<file path="config.mk">
export PLATFORM = asap7
export DESIGN_NAME = fifo_write_sched
export DESIGN_NICKNAME = d
export VERILOG_FILES = /design/src/rtl/fifo_write_sched.sv
export SDC_FILE = /design/constraint.sdc
export NUM_CORES = 1
export LEC_CHECK = 0
export BUFFER_PORTS_ARGS = -buffer_cell BUFx2_ASAP7_75t_R
export CAP_MARGIN = 10
export CORE_ASPECT_RATIO = 1.75
export CORE_MARGIN = 2.5
export CORE_UTILIZATION = 35
export CORNER = TC
export CTS_CLUSTER_SIZE = 28
export DETAILED_ROUTE_END_ITERATION = 10
export HOLD_SLACK_MARGIN = 15.0
export SETUP_SLACK_MARGIN = 30.0
export SKIP_CTS_REPAIR_TIMING = 1
export SYNTH_ARGS = -nofsm -noshare
export SYNTH_HDL_FRONTEND = slang
export SYNTH_SLANG_ARGS = --single-unit
</file>
<file path="constraint.sdc">
# times in ps, capacitances in fF
create_clock -name clk -period 1000 [get_ports clk]
set_clock_uncertainty 20 [all_clocks]
set_input_delay 200 -clock clk [delete_from_list [all_inputs] [get_ports clk]]
set_output_delay 200 -clock clk [all_outputs]
set_load 2 [all_outputs]
</file>
<file path="src/rtl/fifo_write_sched.sv">
`default_nettype none
// ============================================================================
// fifo_write_sched : round-robin scheduler sharing one FIFO write port among
//                    NREQ toggle-triggered requesters (optional clear-before-write).
// Optional feature macro: FIFO_WR_OVF_CNT_EN (saturating overflow counter).
// Revision: 1.0
// ============================================================================
module fifo_write_sched #(
  parameter int NREQ  = 2,
  parameter int WIDTH = 32
) (
  input  logic                  clk,
  input  logic                  rst,
  input  logic [NREQ-1:0]       trigWrite,
  input  logic [NREQ-1:0]       clrFifo,
  input  logic [NREQ*WIDTH-1:0] dataIn,
  input  logic                  fifoFull,
  output logic                  sclr,
  output logic                  writeReq,
  output logic [WIDTH-1:0]      fifoData,
  output logic [NREQ-1:0]       grant,
  output logic                  busy,
  output logic [7:0]            ovfCount
);

  localparam int SELW = (NREQ > 1) ? $clog2(NREQ) : 1;

  typedef enum logic [1:0] {
    IDLE  = 2'd0,
    CLEAR = 2'd1,
    WRITE = 2'd2,
    DONE  = 2'd3
  } state_t;

  state_t           state_q;
  logic [NREQ-1:0]  prevTrig_q;
  logic [NREQ-1:0]  pending_q;
  logic [NREQ-1:0]  holdClr_q;
  logic [WIDTH-1:0] holdData_q [NREQ];
  logic [SELW-1:0]  sel_q;
  logic [SELW-1:0]  lastGrant_q;
  logic             sclr_q;
  logic             writeReq_q;
  logic [WIDTH-1:0] fifoData_q;
  logic [NREQ-1:0]  grant_q;

  logic [NREQ-1:0]  toggle_d;
  logic [NREQ-1:0]  retire_d;
  logic [NREQ-1:0]  accept_d;
  logic [NREQ-1:0]  pending_d;
  logic [SELW-1:0]  nextSel_d;
  logic             anyPend_d;

  // A request retiring on this edge frees its slot for a toggle on the same edge.
  assign toggle_d  = trigWrite ^ prevTrig_q;
  assign retire_d  = (state_q == WRITE && !fifoFull) ? (NREQ'(1) << sel_q) : '0;
  assign accept_d  = toggle_d & (~pending_q | retire_d);
  assign pending_d = (pending_q & ~retire_d) | accept_d;

  // Descending scan so the nearest candidate after lastGrant wins.
  always_comb begin
    logic [SELW-1:0] cand;
    nextSel_d = '0;
    anyPend_d = 1'b0;
    cand      = '0;
    for (int k = NREQ; k >= 1; k--) begin
      cand = SELW'((int'(lastGrant_q) + k) % NREQ);
      if (pending_q[cand]) begin
        nextSel_d = cand;
        anyPend_d = 1'b1;
      end
    end
  end

  always_ff @(posedge clk or posedge rst) begin
    if (rst) begin
      prevTrig_q <= '0;
      pending_q  <= '0;
      holdClr_q  <= '0;
      for (int i = 0; i < NREQ; i++) begin
        holdData_q[i] <= '0;
      end
    end else begin
      prevTrig_q <= trigWrite;
      pending_q  <= pending_d;
      for (int i = 0; i < NREQ; i++) begin
        if (accept_d[i]) begin
          holdData_q[i] <= dataIn[i*WIDTH +: WIDTH];
          holdClr_q[i]  <= clrFifo[i];
        end
      end
    end
  end

  always_ff @(posedge clk or posedge rst) begin
    if (rst) begin
      state_q     <= IDLE;
      sel_q       <= '0;
      lastGrant_q <= SELW'(NREQ - 1);
      sclr_q      <= 1'b0;
      writeReq_q  <= 1'b0;
      fifoData_q  <= '0;
      grant_q     <= '0;
    end else begin
      case (state_q)
        IDLE: begin
          sclr_q     <= 1'b0;
          writeReq_q <= 1'b0;
          grant_q    <= '0;
          if (anyPend_d) begin
            sel_q       <= nextSel_d;
            lastGrant_q <= nextSel_d;
            fifoData_q  <= holdData_q[nextSel_d];
            state_q     <= holdClr_q[nextSel_d] ? CLEAR : WRITE;
          end
        end
        CLEAR: begin
          sclr_q  <= 1'b1;
          state_q <= WRITE;
        end
        WRITE: begin
          sclr_q <= 1'b0;
          if (!fifoFull) begin
            writeReq_q <= 1'b1;
            grant_q    <= NREQ'(1) << sel_q;
            state_q    <= DONE;
          end
        end
        DONE: begin
          writeReq_q <= 1'b0;
          grant_q    <= '0;
          state_q    <= IDLE;
        end
        default: begin
          sclr_q     <= 1'b0;
          writeReq_q <= 1'b0;
          grant_q    <= '0;
          state_q    <= IDLE;
        end
      endcase
    end
  end

  assign sclr     = sclr_q;
  assign writeReq = writeReq_q;
  assign fifoData = fifoData_q;
  assign grant    = grant_q;
  assign busy     = (state_q != IDLE) || (|pending_q);

`ifdef FIFO_WR_OVF_CNT_EN
  logic [NREQ-1:0] ovf_d;
  logic [8:0]      ovfSum_d;
  logic [7:0]      ovfCount_q;

  assign ovf_d = toggle_d & pending_q & ~retire_d;

  // Each simultaneous overflow adds one; the 9th bit flags saturation.
  always_comb begin
    ovfSum_d = {1'b0, ovfCount_q};
    for (int i = 0; i < NREQ; i++) begin
      ovfSum_d = ovfSum_d + {8'd0, ovf_d[i]};
    end
  end

  always_ff @(posedge clk or posedge rst) begin
    if (rst) begin
      ovfCount_q <= 8'd0;
    end else begin
      ovfCount_q <= ovfSum_d[8] ? 8'hFF : ovfSum_d[7:0];
    end
  end

  assign ovfCount = ovfCount_q;
`else
  assign ovfCount = 8'd0;
`endif

endmodule
`default_nettype wire

</file>
<file path="asap7_excerpts/config.mk">
# Some lines of asap7/config.mk
# A value set with ?= is a default, which the design's own settings replace.
export DONT_USE_CELLS          = *x1p*_ASAP7* *xp*_ASAP7*
export DONT_USE_CELLS          += SDF* ICG*
export MIN_ROUTING_LAYER       ?= M2
export MIN_CLK_ROUTING_LAYER   ?= M4
export MAX_ROUTING_LAYER       ?= M7
</file>
<file path="asap7_excerpts/tech.lef">
# Some lines of asap7/lef/asap7_tech_1x_201209.lef
LAYER M1
  TYPE ROUTING ;
  DIRECTION VERTICAL ;
  PITCH 0.036 ;
  WIDTH 0.018 ;
END M1
LAYER M2
  TYPE ROUTING ;
  DIRECTION HORIZONTAL ;
  WIDTH 0.018 ;
  PITCH 0.045 0.036 ;
END M2
LAYER M3
  TYPE ROUTING ;
  DIRECTION VERTICAL ;
  PITCH 0.036 ;
  WIDTH 0.018 ;
END M3
LAYER M4
  TYPE ROUTING ;
  DIRECTION HORIZONTAL ;
  PITCH 0.048 ;
  WIDTH 0.024 ;
END M4
LAYER M5
  TYPE ROUTING ;
  DIRECTION VERTICAL ;
  PITCH 0.048 ;
  WIDTH 0.024 ;
END M5
LAYER M6
  TYPE ROUTING ;
  DIRECTION HORIZONTAL ;
  PITCH 0.064 ;
  WIDTH 0.032 ;
END M6
LAYER M7
  TYPE ROUTING ;
  DIRECTION VERTICAL ;
  PITCH 0.064 ;
  WIDTH 0.032 ;
  TYPE ROUTING ;
  DIRECTION VERTICAL ;
END M7
# Some lines of asap7/lef/asap7sc7p5t_28_R_1x_220121a.lef
SITE asap7sc7p5t
  CLASS CORE ;
  SIZE 0.054 BY 0.270 ;
END asap7sc7p5t
</file>
<file path="asap7_excerpts/setRC.tcl">
# Some lines of asap7/setRC.tcl
# Resistance in kohm and capacitance in fF, per um of wire. Final timing uses extracted values instead.
set_layer_rc -layer M2 -resistance 4.62311E-02 -capacitance 1.84542E-01
set_layer_rc -layer M3 -resistance 3.63251E-02 -capacitance 1.53955E-01
set_layer_rc -layer M4 -resistance 2.03083E-02 -capacitance 1.89434E-01
set_layer_rc -layer M5 -resistance 1.93005E-02 -capacitance 1.71593E-01
set_layer_rc -layer M6 -resistance 1.18619E-02 -capacitance 1.76146E-01
set_layer_rc -layer M7 -resistance 1.25311E-02 -capacitance 1.47030E-01
set_wire_rc -signal -resistance 3.23151E-02 -capacitance 1.73323E-01
set_wire_rc -clock -resistance 5.13971E-02 -capacitance 1.44549E-01
</file>
<file path="asap7_excerpts/cells.lib">
/* Parts of the Liberty data used for synthesis and timing (excerpt, values as in the source).
   Cells: for some kinds of gate, the type with the most instances after synthesis of the first run.
   Some cells of the worst setup path after synthesis of the first run are included. Some of that
   path's arcs have their delay table, with only the index points near the path's slews and loads.
   Further tables are examples, with their first few index points only. All files have the units and
   conditions of the first. Other cells, attributes and tables are omitted. */
/* asap7/lib/NLDM/asap7sc7p5t_AO_RVT_TT_nldm_211120.lib.gz */
library (asap7sc7p5t_AO_RVT_TT_nldm_211120) {
  delay_model : table_lookup;
  capacitive_load_unit (1,ff);
  leakage_power_unit : "1pW";
  time_unit : "1ps";
  voltage_unit : "1V";
  nom_temperature : 25;
  nom_voltage : 0.7;
  operating_conditions (PVT_0P7V_25C) {
    process : 1;
    temperature : 25;
    voltage : 0.7;
  }
  cell (AO21x1_ASAP7_75t_R) {
    area : 0.08748;
    leakage_power () {
      value : 121.333;
    }
    pin (Y) {
      direction : output;
      function : "(A1 * A2) + (B)";
    }
    pin (A1) {
      direction : input;
      capacitance : 0.556025;
    }
    pin (A2) {
      direction : input;
      capacitance : 0.57002;
    }
    pin (B) {
      direction : input;
      capacitance : 0.570737;
    }
  }
}
/* asap7/lib/NLDM/asap7sc7p5t_INVBUF_RVT_TT_nldm_220122.lib.gz */
library (asap7sc7p5t_INVBUF_RVT_TT_nldm_211120) {
  lu_table_template (delay_template_7x7_x1) {
    variable_1 : input_net_transition;
    variable_2 : total_output_net_capacitance;
  }
  cell (BUFx2_ASAP7_75t_R) {
    area : 0.0729;
    pin (Y) {
      direction : output;
      function : "A";
      timing () {
        related_pin : "A";
        timing_sense : positive_unate;
        timing_type : combinational;
        cell_rise (delay_template_7x7_x1) {
          index_1 ("20, 40, 80, 160");
          index_2 ("1.44, 2.88, 5.76, 11.52, 23.04");
          values ( \
            "22.2077, 25.515, 31.5351, 43.0399, 65.9169", \
            "27.6291, 31.04, 37.1229, 48.6769, 71.4952", \
            "34.9755, 38.488, 44.615, 56.2311, 79.1033", \
            "44.65, 48.4698, 54.6971, 66.3408, 89.2373" \
          );
        }
      }
    }
    pin (A) {
      direction : input;
      capacitance : 0.534279;
    }
  }
  cell (INVx1_ASAP7_75t_R) {
    area : 0.04374;
    leakage_power () {
      value : 51.1588;
    }
    pin (Y) {
      direction : output;
      function : "!A";
      timing () {
        related_pin : "A";
        timing_sense : negative_unate;
        timing_type : combinational;
        cell_fall (delay_template_7x7_x1) {
          index_1 ("10, 20");
          index_2 ("0.72, 1.44, 2.88");
          values ( \
            "7.71302, 10.1596, 14.8368", \
            "10.1061, 13.3743, 18.4017" \
          );
        }
      }
    }
    pin (A) {
      direction : input;
      capacitance : 0.619928;
    }
  }
}
/* asap7/lib/NLDM/asap7sc7p5t_SEQ_RVT_TT_nldm_220123.lib */
library (asap7sc7p5t_SEQ_RVT_TT_nldm_220123) {
  lu_table_template (delay_template_7x7) {
    variable_1 : input_net_transition;
    variable_2 : total_output_net_capacitance;
  }
  power_lut_template (passive_power_template_7x1) {
    variable_1 : input_transition_time;
  }
  cell (DFFASRHQNx1_ASAP7_75t_R) {
    area : 0.37908;
    leakage_power () {
      value : 288.555;
    }
    pin (QN) {
      direction : output;
      function : "IQN";
      timing () {
        related_pin : "CLK";
        timing_sense : non_unate;
        timing_type : rising_edge;
        cell_rise (delay_template_7x7) {
          index_1 ("5, 10, 20");
          index_2 ("1.44, 2.88, 5.76");
          values ( \
            "56.4726, 65.0016, 79.1087", \
            "58.1956, 66.7304, 80.8384", \
            "61.5683, 70.0939, 84.197" \
          );
        }
      }
    }
    pin (CLK) {
      direction : input;
      capacitance : 0.462899;
      internal_power () {
        when : "(!D * !RESETN * !SETN * !QN)";
        rise_power (passive_power_template_7x1) {
          index_1 ("5, 10, 20");
          values ( \
            "0.267014, 0.264108, 0.259228" \
          );
        }
      }
    }
    pin (D) {
      direction : input;
      capacitance : 0.561679;
    }
    pin (RESETN) {
      direction : input;
      capacitance : 0.73979;
    }
    pin (SETN) {
      direction : input;
      capacitance : 1.07945;
    }
    ff (IQN,IQNN) {
      clear : "!SETN";
      clocked_on : "CLK";
      next_state : "!D";
      preset : "!RESETN";
    }
  }
}
/* asap7/lib/NLDM/asap7sc7p5t_SIMPLE_RVT_TT_nldm_211120.lib.gz */
library (asap7sc7p5t_SIMPLE_RVT_TT_nldm_211120) {
  lu_table_template (delay_template_7x7_x1) {
    variable_1 : input_net_transition;
    variable_2 : total_output_net_capacitance;
  }
  cell (AND4x1_ASAP7_75t_R) {
    area : 0.10206;
    pin (Y) {
      direction : output;
      function : "(A * B * C * D)";
      timing () {
        related_pin : "A";
        timing_sense : positive_unate;
        timing_type : combinational;
        cell_rise (delay_template_7x7_x1) {
          index_1 ("20, 40, 80");
          index_2 ("0.72, 1.44, 2.88");
          values ( \
            "30.1695, 34.3027, 41.2806", \
            "35.3455, 39.5415, 46.5247", \
            "42.5399, 46.7576, 53.8977" \
          );
        }
      }
    }
    pin (A) {
      direction : input;
      capacitance : 0.59462;
    }
    pin (B) {
      direction : input;
      capacitance : 0.552521;
    }
    pin (C) {
      direction : input;
      capacitance : 0.549304;
    }
    pin (D) {
      direction : input;
      capacitance : 0.567779;
    }
  }
}
</file>
# Yosys cells after proc, flatten, opt, wreduce, memory -nomap -nowiden
# Cells that the tools add are included.
dict set report op_classes {
  add_sub_neg 2
  order_cmp 4
  n_eq_ne 5
  shift 1
  muxes 23
  n_bitwise 8
  reduce_logical 13
}
# cell n
set op_table {}
lappend op_table {{two-way mux 32 bit} 3}
lappend op_table {{two-way mux 1 bit} 11}
lappend op_table {{two-way mux 2 bit} 5}
lappend op_table {{one-hot mux 2 bit (4 select lines)} 1}
lappend op_table {{less-than comparator 1 x 2 -> 1 bit (second input constant)} 3}
lappend op_table {{AND reduction 2 bit} 3}
lappend op_table {{nonzero test 2 bit} 3}
lappend op_table {{OR reduction 2 bit} 3}
lappend op_table {{AND 2 bit} 2}
lappend op_table {{== test 2 bit (second input constant)} 2}
lappend op_table {{!= test 2 bit (second input constant)} 2}
lappend op_table {{inverter 2 bit} 2}
lappend op_table {{bitwise OR 2 bit} 2}
lappend op_table {{one-hot mux 1 bit (2 select lines)} 2}
lappend op_table {{one-hot mux 2 bit (2 select lines)} 1}
lappend op_table {{adder 1 bit (second input constant)} 2}
lappend op_table {{== test 2 x 1 -> 1 bit (second input constant)} 1}
lappend op_table {{>= comparator 2 bit (second input constant)} 1}
lappend op_table {{zero test 2 bit} 1}
lappend op_table {{inverter 1 -> 2 bit} 1}
lappend op_table {{left shift 1 x 1 -> 2 bit (first input constant)} 1}
lappend op_table {{XOR 2 bit} 1}
lappend op_table {{logical AND 1 bit} 1}
lappend op_table {{zero test 1 bit} 1}
lappend op_table {{logical OR 1 bit} 1}
dict set report word_totals {
  regBits 110
  in_bits 71
  out_inout_bits 45
  elab_cells 69
}

# Logic depth before layout (Yosys ltp)
# Gate-level depths: netlist of the first run.
dict set report logic_depth {
  word_depth 10
  mapped_depth 6
  depth_no_buf 4
}

# Worst setup path after synthesis of the first run
# Ideal clock, no wire load.
dict set report synth_timing {
  path_type {reg2out}
  from {register pending_q[1]}
  to {output busy}
  arrival_time_ps 180.7
  required_time_ps 780.0
  path_slack_ps 599.3
  stages_incl_launch_ff 5
  path_buffers 2
  cell_sequence {DFFASRHQNx1 -> BUFx2 -> BUFx2 -> AND4x1 -> INVx1}
}
dict set report synth_between {
  elab_chain_cells 2
}
# item line
set synth_rtl {}
lappend synth_rtl {{start, declared} 37} ;# logic [NREQ-1:0] pending_q;
lappend synth_rtl {{start signal, assigned} 85} ;# pending_q <= pending_d;
lappend synth_rtl {{OR reduction 2 bit} 148} ;# assign busy = (state_q != IDLE) || (|pending_q);
lappend synth_rtl {{logical OR 1 bit} 148}
lappend synth_rtl {{end, declared} 22} ;# output logic busy,
# Every way passes these cells.

# Worst setup path in the final report of the first run
dict set report layout_timing {
  from {register pending_q[0]}
  to {register state_q[0]}
}
dict set report layout_between {
  elab_chain_cells 9
  word_cells_on_any_way 15
  cone_classes {eq/ne: 1; mux: 13; reduce/logical: 1}
}
# item line
set layout_rtl {}
lappend layout_rtl {{two-way mux 1 bit (not written as such) (2 in a row)} 68} ;# if (pending_q[cand]) begin
lappend layout_rtl {{two-way mux 1 bit (2 in a row)} 68}
lappend layout_rtl {{two-way mux 1 bit (not written as such) (2 in a row)} 114} ;# state_q <= holdClr_q[nextSel_d] ? CLEAR : WRITE;
lappend layout_rtl {{two-way mux 2 bit} 114}
lappend layout_rtl {{two-way mux 2 bit} 110} ;# if (anyPend_d) begin
lappend layout_rtl {{one-hot mux 2 bit (4 select lines)} 105} ;# case (state_q)
lappend layout_rtl {{end signal, assigned} 114}
lappend layout_rtl {{end, declared} 35} ;# state_t state_q;
# Parallel ways exist; a longest one is shown, timed or not. The select of a mux whose other input is x is not followed.
# A chain may end at the register's enable or synchronous reset.

# Use of the excerpt's cells after synthesis of the first run
# cell n total_area_um2
set synth_cell_usage {}
lappend synth_cell_usage {DFFASRHQNx1 110 41.699}
lappend synth_cell_usage {INVx1 76 3.324}
lappend synth_cell_usage {AO21x1 70 6.124}
lappend synth_cell_usage {BUFx2 36 2.624}
lappend synth_cell_usage {AND4x1 1 0.102}
lappend synth_cell_usage {{other types (23)} 237 25.923}
lappend synth_cell_usage {total 530 79.796}

# Worst setup path after synthesis of the first run, arc by arc
# Ideal clock, no wire load.
dict set report synth_launch {
  path_type {reg2out}
  launch_clk_at_ps 0.0
}
# cell pins edge_in_out input_slew_ps fanout load_fF cell_delay_ps t_out_ps
set synth_arcs {}
lappend synth_arcs {DFFASRHQNx1 CLK->QN rise->rise 0.0 4 2.97 63.7 63.7}
lappend synth_arcs {BUFx2 A->Y rise->rise 40.0 10 6.03 37.7 101.4}
lappend synth_arcs {BUFx2 A->Y rise->rise 30.5 10 5.56 34.1 135.4}
lappend synth_arcs {AND4x1 A->Y rise->rise 28.4 1 0.62 31.8 167.2}
lappend synth_arcs {INVx1 A->Y rise->fall 14.6 1 2.00 13.5 180.7}
dict set report synth_path_end {
  arrival_time_ps 180.7
  required_time_ps 780.0
  path_slack_ps 599.3
}

==> results.yml, run 1 <==
status:
  status: "complete, no violations"
run:
  cap_violations: 0
sta:
  finalHoldViolations: 0
  slew_violations: 0
  max_slew_margin_pct: 13.23
  tns_ps: 0
  tightestPinTransition_ps: 277.7
  max_freq_ghz: 1.951
  rsz0062_at_grt: "no"
  min_period_ps: 512.5
  fin_crit_sh_pct: 51.25
  setup-violations-final: 0
route:
  num_vias: 5351
  wl_um: 1992
  postRouteAntennaNets: 0
  viasPerCell: 6.129
  dr.pass1.iters: 3
  drtIter0Drc: 138
  drc: 0
  routedWlPerCell_um: 2.282
worst_setup_path:
  worstPathMaxFanout: 35
  path_cells: "NOR2x1 -> NOR2x1 -> AO21x1 -> OAI21x1"
  path_buf_inv: 0
  critPathMaxStageDelay_ps: 178
  required_ps: 1026
  cp_common_cell: "NOR2x1"
  cp_slowest_cell: "NOR2x1"
  worstPathArrival_ps: 539
  critPathTopFamily: "simple AND/OR/NAND/NOR gates"
  critPathKind: "reg2reg"
  end_kind: "register"
  startpoint_type: "register"
global_routing:
  grt_max_degree: 63
  grtUsageTotal_pct: 5.909
  grt_pass1_vias: 5207
  grt_pass1_wl_um: 2997
  grt_overflow: 0
synth:
  async_reset_ff_share_pct: 100.0
  synth_top_cell_area_share_pct: 52.26
  synthCells: 530
  synth_top_cell_by_area: "DFFASRHQNx1"
  yosys_warnings: 1
  ys_types: 28
  synth_top_cells_by_count: "DFFASRHQNx1 (110), INVx1 (76), AO21x1 (70)"
  syn_area_per_cell_um2: 0.1506
  ys_seq_area_share_pct: 52.26
  yosys.cell_count.top_type: "DFFASRHQNx1"
  synth-main-ff-cell: "DFFASRHQNx1"
  syn_area_um2: 79.80
  synthTopCellsByArea: "DFFASRHQNx1 (52%), OA21x2 (8.8%), AO21x1 (7.7%)"
  synth_seq_cells: 110
clock_network:
  clk_pin_slew_ps: 33
  clockBufferDepth: 2
  clk_latency_ps: 70
  cts_tree: "done"
  cts_buffers: 9
  cts_root_buffer: "BUFx4"
  htree_num_levels: 3
  cts_sinks: 110
floorplanning:
  core_area_um2: 223.5
  fp-row-count: 73
  die_h_um: 24.98
  initial_core_util_pct: 35.70
  die_area_um2: 409.9
  die_w_um: 16.41
  num_io_pins: 116
worst_hold_path:
  hp-class: "reg2reg"
layout:
  areaGrowthSynthToFinish_pct: 19.15
  stdcell_area_um2: 95.08
  final_nets: 793
  final_layout_size_suffix_gt1_share_pct: 32.19
  antennaDiodeCount: 0
power:
  leakagePower_uw: 0.05942
  power_density_nw_per_um2: 6879
  ir_worst_vdd_mv: 1.130
placed_design:
  gp_congestion: 0.5543
  placed_cell_area_um2: 93.15
  place.port_buffers: 107
  hpwlAfterDp_um: 1438
[sequential cells by signal, summed over array words and instances (netlist names)]
| name | count |
|---|---|
| grant | 2 |
| lastGrant_q | 1 |
| writeReq | 1 |
| holdData_q | 64 |
| sclr | 1 |
| sel_q | 1 |
| prevTrig_q | 2 |
| state_q | 2 |
| holdClr_q | 2 |
| fifoData | 32 |
| pending_q | 2 |
[layout by cell type (no fill, tap or decap), drive strengths merged]
master | Yosys | final
AOI21 | 33 | 33
OAI22 | 3 | 3
DFFASRHQN | 110 | 110
OR4 | 1 | 1
XNOR2 | 1 | 1
TIEHI | 1 | 110
NOR2 | 36 | 36
AOI22 | 33 | 33
AND3 | 1 | 1
AO31 | 1 | 1
NAND2 | 8 | 8
OA21 | 69 | 69
AND2 | 32 | 32
AOI211 | 1 | 1
OAI21 | 3 | 3
INV | 77 | 81
XOR2 | 1 | 1
TIELO | 1 | 8
BUF | 45 | 122
AO21 | 70 | 70
OR3 | 2 | 2
AND4 | 1 | 1
[cell type report]
cell class,instances,area (um2)
Multi-Input combinational cell,296,30.53
Clock buffer,12,1.473
Sequential cell,110,41.70
Timing Repair Buffer,110,8.063
Tie cell,118,5.161
Inverter,77,3.441
Fill cell,1185,128.4
Tap cell,146,4.257
Clock inverter,4,0.4520
[final timing paths]
path,startpoint,end,slack (ps),cells past startpoint
setup / recovery,pending_q[0],state_q[0],488,4
min in group asynchronous,rst,fifoData[20],140,2
setup reg to reg,pending_q[0],state_q[0],488,4
hold reg to reg,holdData_q[44],holdData_q[44],36,1
max in group asynchronous,rst,holdData_q[8],669,3
hold / removal,holdData_q[44],holdData_q[44],36,1
[routing by layer]
metal | wire, um | vias up | GRT usage (%)
M6 | 0 | 0 | 0
M2 | 704 | 3019 | 12.04
M4 | 235 | 54 | 3.109
M3 | 955 | 285 | 11.68
M1 | - | 1993 | -
M5 | 96 | 0 | 2.141
M7 | 0 | - | 0
[kinds of logic (layout without fill, tap and decap cells)]
family / after synthesis / in the layout / synth area share [%]
buffers and inverters: 122 / 203 / 9.392
and+or+nand+nor: 81 / 81 / 8.990
xor gates and xnor gates: 2 / 2 / 0.4020
DFF: 110 / 110 / 52.26
other: 2 / 118 / 0.1096
AOI/OAI and AO/OA: 213 / 213 / 28.85
[power by group]
group          switching, uW  internal (uW)  leakage, uW  total (uW)
logic                    166            148       0.0362         314
clock network           45.6           30.0      0.00245        75.6
registers               41.4            223       0.0208         265
[through the flow]
| step | worst slack [ps] | power [uW] | instances | hold WS [ps] | utilization (%) |
|---|---|---|---|---|---|
| after global routing | 461.3 | 681.7 | 873 | 37.01 | 42.54 |
| final | 487.5 | 654.1 | 873 | 35.82 | 42.54 |
| after detailed placement | 428.7 | 586.4 | 857 | 37.38 | 41.68 |
| after global placement | 431.3 | 581.7 | 857 | 36.90 | 41.68 |
| after CTS | 488.8 | 659.1 | 873 | 36.01 | 42.54 |
| after floorplan | 360.8 | 541.2 | 646 | 35.00 | - |
Power figures use the tool's default switching activity.
==> run 2, diff against run 1 <==
--- a/config.mk
+++ b/config.mk
@@ -5,6 +5,7 @@
 export SDC_FILE = /design/constraint.sdc
 export NUM_CORES = 1
 export LEC_CHECK = 0
+export ABC_AREA = 1
 export BUFFER_PORTS_ARGS = -buffer_cell BUFx2_ASAP7_75t_R
 export CAP_MARGIN = 10
 export CORE_ASPECT_RATIO = 1.75
==> constraint.sdc (replaced) <==
# times in ps, capacitances in fF
create_clock -name clk -period 420 [get_ports clk]
set_clock_uncertainty 20 [all_clocks]
set_input_delay 84 -clock clk [delete_from_list [all_inputs] [get_ports clk]]
set_output_delay 84 -clock clk [all_outputs]
set_load 2 [all_outputs]
==> run 2 against run 1 <==
Effect of this change: flip-flop and latch count unchanged; area after synthesis rose by 18%; worst hold slack lost 16 ps; setup slack lost 400 ps; core utilization shrank 0.21 points; clock power rose to 2.8 times the previous value; critical path depth decreased by 1; synthesized cell count up 14%; critical path type is now reg2out; critical endpoint is now busy; largest power group unchanged.
==> results.yml, run 2 <==
sta:
  min_period_ps: 336.4
  tns_ps: 0
  setup-violations-final: 0
  rsz0062_at_grt: "no"
  hold_ws_ps: 20.02
  slew_violations: 0
  fin_crit_sh_pct: 80.08
  tightestPinTransition_ps: 158.4
  max_slew_margin_pct: 50.49
  max_freq_ghz: 2.973
  finalHoldViolations: 0
synth:
  syn_area_um2: 94.30
  synthCells: 604
  synth_top_cell_area_share_pct: 44.22
  synth_seq_cells: 110
  synth-main-ff-cell: "DFFASRHQNx1"
  async_reset_ff_share_pct: 100.0
  synth_top_cell_by_area: "DFFASRHQNx1"
  synthTopCellsByArea: "DFFASRHQNx1 (44%), OAI21x1 (13%), NAND3x1 (12%)"
  ys_seq_area_share_pct: 44.22
  yosys.cell_count.top_type: "INVx1"
  syn_area_per_cell_um2: 0.1561
  ys_types: 22
  synth_top_cells_by_count: "INVx1 (111), DFFASRHQNx1 (110), OAI21x1 (106)"
  yosys_warnings: 1
clock_network:
  clk_pin_slew_ps: 20
  cts_root_buffer: "BUFx8"
  cts_tree: "done"
  htree_num_levels: 3
  cts_buffers: 9
  cts_sinks: 110
  clockBufferDepth: 2
  clk_latency_ps: 57
layout:
  layout.cells.non_filler: 970
  final_layout_size_suffix_gt1_share_pct: 26.85
  largest_reg_flops: 64
  antennaDiodeCount: 0
  final_nets: 878
  mostFrequentLayoutCells: "INVx1 (110), DFFASRHQNx1 (110), TIEHIx1 (110)"
  areaGrowthSynthToFinish_pct: 18.38
  regMostFlops: "holdData_q"
worst_setup_path:
  critPathKind: "reg2out"
  r2r-end: "holdData_q[40]"
  required_ps: 316
  reg2reg_setup_slack_ps: 102
  r2r_start: "state_q[0]"
  r2r_cells: 6
  worstPathArrival_ps: 232
  end_kind: "primary output"
  startpoint_type: "register"
  worstPathMaxFanout: 5
placed_design:
  hpwlAfterDp_um: 1665
  place_inst: 952
  gp_congestion: 0.5323
  place.port_buffers: 107
floorplanning:
  die_w_um: 17.41
  core_area_um2: 263.8
  die_h_um: 26.71
  initial_core_util_pct: 35.75
  die_area_um2: 465.0
  fp-row-count: 79
  num_io_pins: 116
global_routing:
  grtUsageTotal_pct: 5.700
  grt_max_degree: 48
  grt_pass1_wl_um: 3254
  grt_pass1_vias: 5574
  grt_overflow: 0
route:
  num_vias: 5755
  drc: 0
  viasPerCell: 5.933
  dr.pass1.iters: 4
  postRouteAntennaNets: 0
  drtIter0Drc: 107
  routedWlPerCell_um: 2.215
  wl_um: 2149
power:
  p_clk_share_pct: 12.3
  finalPower_uw: 1734
  switching_share_pct: 46.75
  leakagePower_uw: 0.06449
  power.internal_uw: 923.4
  ir_worst_vdd_mv: 4.837
  power_switching_uw: 810.8
  seq_power_share_pct: 32.9
  power_density_nw_per_um2: 15530
  pwr-share-comb_pct: 54.8
status:
  status: "complete, no violations"
worst_hold_path:
  hp-class: "in2async"
run:
  cap_violations: 0
run 2: cell count changes after synthesis, sizes merged, moves of 39 or more:
cell   change
AO21      -68
INV       +39
NAND2     +66
NAND3     +68
OA21      -66
OAI21    +103
run 2: per-stage QoR:
stage	instance area [um2]	utilization (%)	setup slack [ps]
after global routing	111.6	42.32	72.56
after global placement	108.8	41.26	96.35
after floorplan	99.39	-	105.6
final	111.6	42.32	83.64
after detailed placement	108.8	41.26	94.77
after CTS	111.5	42.27	78.81
run 2: worst max-delay path by stage:
| stage | slack, ps | start | depth (start not counted) | to |
|---|---|---|---|---|
| floorplan | 106 | rst | 1 | lastGrant_q |
| global placement | 96 | fifoFull | 7 | holdData_q[5] |
| detailed placement | 95 | fifoFull | 7 | holdData_q[8] |
| CTS | 79 | state_q[0] | 3 | busy |
| global route | 73 | state_q[0] | 3 | busy |
| finish | 84 | state_q[0] | 3 | busy |
run 2: metal layers:
metal  wire, um  track usage (%)
M2          681            10.26
M3         1116            12.13
M4          214            2.613
M5          136            2.814
M6            0                0
M7            0                0
run 2: final cells by class:
type,count,area (um2)
Fill cell,1356,152.1
Multi-Input combinational cell,329,42.62
Sequential cell,110,41.70
Timing Repair Buffer,123,9.696
Inverter,116,5.205
Tie cell,118,5.161
Tap cell,158,4.607
Clock buffer,11,1.983
Clock inverter,5,0.6707
run 2: logic make-up (layout without fill, tap and decap cells):
family | count (synthesis) | after routing | share of synthesized area, %
other | 2 | 118 | 0.09276
flip-flops | 110 | 110 | 44.22
AO/OA/AOI/OAI | 145 | 145 | 18.82
buffers and inverters | 163 | 255 | 10.50
XOR/XNOR | 2 | 2 | 0.3401
AND/OR/NAND/NOR | 182 | 182 | 26.04
run 2: worst max-delay path: stages (launching register included):
cell and delay (ps):
DFFASRHQNx1 83, AND2x2 39, NAND2x1 24, BUFx2 28
run 2: power groups by stage:
stage	combinational, uW	sequential [uW]	clock [uW]
finish	950	571	213
global route	1010	579	226
CTS	966	572	217
detailed placement	963	580	0
global placement	958	580	0
floorplan	844	570	0
==> run 3, diff against run 2 <==
==> constraint.sdc (replaced) <==
# times in ps, capacitances in fF
create_clock -name clk -period 351 [get_ports clk]
set_clock_uncertainty 20 [all_clocks]
set_input_delay 70.2 -clock clk [delete_from_list [all_inputs] [get_ports clk]]
set_output_delay 70.2 -clock clk [all_outputs]
set_load 2 [all_outputs]
==> run 3 against run 2 <==
Effect of this change: combinational power up 22%; clock power up 16%; non-clock buffer count up 32; flip-flop and latch count unchanged; die area unchanged; critical endpoint unchanged.
==> results.yml, run 3 (synthesis results as in run 2) <==
sta:
  max_freq_ghz: 3.231
  setup-violations-final: 0
  slew_violations: 0
  finalHoldViolations: 0
  tns_ps: 0
  tightestPinTransition_ps: 157.6
  rsz0062_at_grt: "no"
  max_slew_margin_pct: 50.76
  fin_crit_sh_pct: 88.18
  min_period_ps: 309.5
global_routing:
  grt_max_degree: 58
  grt_pass1_vias: 5453
  grtUsageTotal_pct: 5.743
  grt_pass1_wl_um: 3270
  grt_overflow: 0
route:
  wl_m2_um: 689
  dr.pass1.iters: 4
  wl_m3_um: 1140
  num_vias: 5838
  drc: 0
  viasPerCell: 5.826
  postRouteAntennaNets: 0
  routedWlPerCell_um: 2.164
  wl_um: 2168
  wl_m4_um: 213
  drtIter0Drc: 122
power:
  power_density_nw_per_um2: 18320
  power_switching_uw: 977.3
  ir_worst_vdd_mv: 5.547
  seq_power_share_pct: 32.6
  leakagePower_uw: 0.06707
  switching_share_pct: 46.75
  p_clk_share_pct: 11.8
  pwr-share-comb_pct: 55.5
  power.internal_uw: 1113
layout:
  fill_cells: 1378
  antennaDiodeCount: 0
  regMostFlops: "holdData_q"
  areaGrowthSynthToFinish_pct: 20.98
  layout_commonest_cell: "BUFx2"
  final_nets: 910
  final_util_pct: 43.25
  final_layout_size_suffix_gt1_share_pct: 29.62
  stdcell_area_um2: 114.1
  mostFrequentLayoutCells: "BUFx2 (135), INVx1 (110), DFFASRHQNx1 (110), TIEHIx1 (110), OAI21x1 (106)"
  largest_reg_flops: 64
clock_network:
  htree_num_levels: 3
  clockBufferDepth: 2
  cts_buffers: 9
  clk_pin_slew_ps: 20
  clk_latency_ps: 57
  cts_tree: "done"
  cts_root_buffer: "BUFx8"
  cts_sinks: 110
run:
  cap_violations: 0
worst_setup_path:
  critPathMaxStageDelay_ps: 73
  critPathKind: "reg2out"
  cp_slowest_cell: "DFFASRHQNx1"
  startpoint_type: "register"
  required_ps: 261
  path_cells: "AND2x2 -> NAND2x1 -> BUFx2"
  worstPathArrival_ps: 219
  end_kind: "primary output"
  worstPathMaxFanout: 3
placed_design:
  place.port_buffers: 107
  hpwlAfterDp_um: 1666
  gp_congestion: 0.5345
  placed_cell_area_um2: 109.4
floorplanning:
  num_io_pins: 116
  die_h_um: 26.71
  fp-row-count: 79
  die_w_um: 17.41
  core_area_um2: 263.8
  die_area_um2: 465.0
  initial_core_util_pct: 35.75
status:
  status: "complete, no violations"
worst_hold_path:
  hp-class: "in2reg"
[run 3: changes by cell type in the layout (fill, tap and decap cells not counted)]
cell,delta
BUFx2,+26
BUFx3,+6
INVx3,-1
INVx5,+1
[run 3: path summary, 6_finish.rpt]
check | to | startpoint | slack [ps] | depth (start not counted)
worst min-delay path | holdData_q[60] | dataIn[28] | 17 | 3
min in group asynchronous | holdData_q[52] | rst | 23 | 3
max in group asynchronous | holdData_q[8] | rst | 179 | 4
worst max register to register | holdData_q[32] | state_q[0] | 47 | 6
worst max-delay path | busy | state_q[1] | 41 | 3
worst min register to register | grant[0] | grant[0] | 36 | 1
[run 3: metal layers]
metal  share of wire, %  up-vias  global-route usage (%)
M7                    0        -                       0
M6                    0        0                       0
M5                  5.8        0                   2.719
M4                  9.8       62                   2.689
M3                   53      229                   12.12
M2                   32     3300                   10.50
M1                    -     2247                       -
[run 3: final cells by class]
| type | count | area [um2] | share of cell area (%) |
|---|---|---|---|
| Tie cell | 118 | 5.161 | 4.524 |
| Timing Repair Buffer | 155 | 12.25 | 10.73 |
| Clock inverter | 5 | 0.6998 | 0.6134 |
| Sequential cell | 110 | 41.70 | 36.55 |
| Multi-Input combinational cell | 329 | 42.62 | 37.35 |
| Tap cell | 158 | 4.607 | 4.038 |
| Inverter | 116 | 5.205 | 4.562 |
| Clock buffer | 11 | 1.852 | 1.623 |
[run 3: per-stage QoR]
step | cells | power (uW) | setup WS, ps | hold slack (ps)
floorplan | 720 | 1692 | 50.42 | 34.83
detailed placement | 957 | 1860 | 50.02 | 37.42
finish | 1002 | 2090 | 41.49 | 16.87
global placement | 957 | 1852 | 50.65 | 37.21
CTS | 973 | 2104 | 25.69 | -8.432
global route | 1002 | 2185 | 31.97 | 15.03
[run 3: power by group through the flow]
stage                     Clock (uW)  Sequential [uW]  Combinational [uW]
after global placement             0              694                1160
after detailed placement           0              695                1170
final                            248              682                1160
after global routing             263              692                1230
after floorplan                    0              682                1010
after CTS                        252              685                1170
[run 3: worst max-delay path: cells and delay by family, from the launching register on]
family / cells / cell delay, ps
buf+inv: 1 / 28
simple gates: 2 / 60
flops: 1 / 73
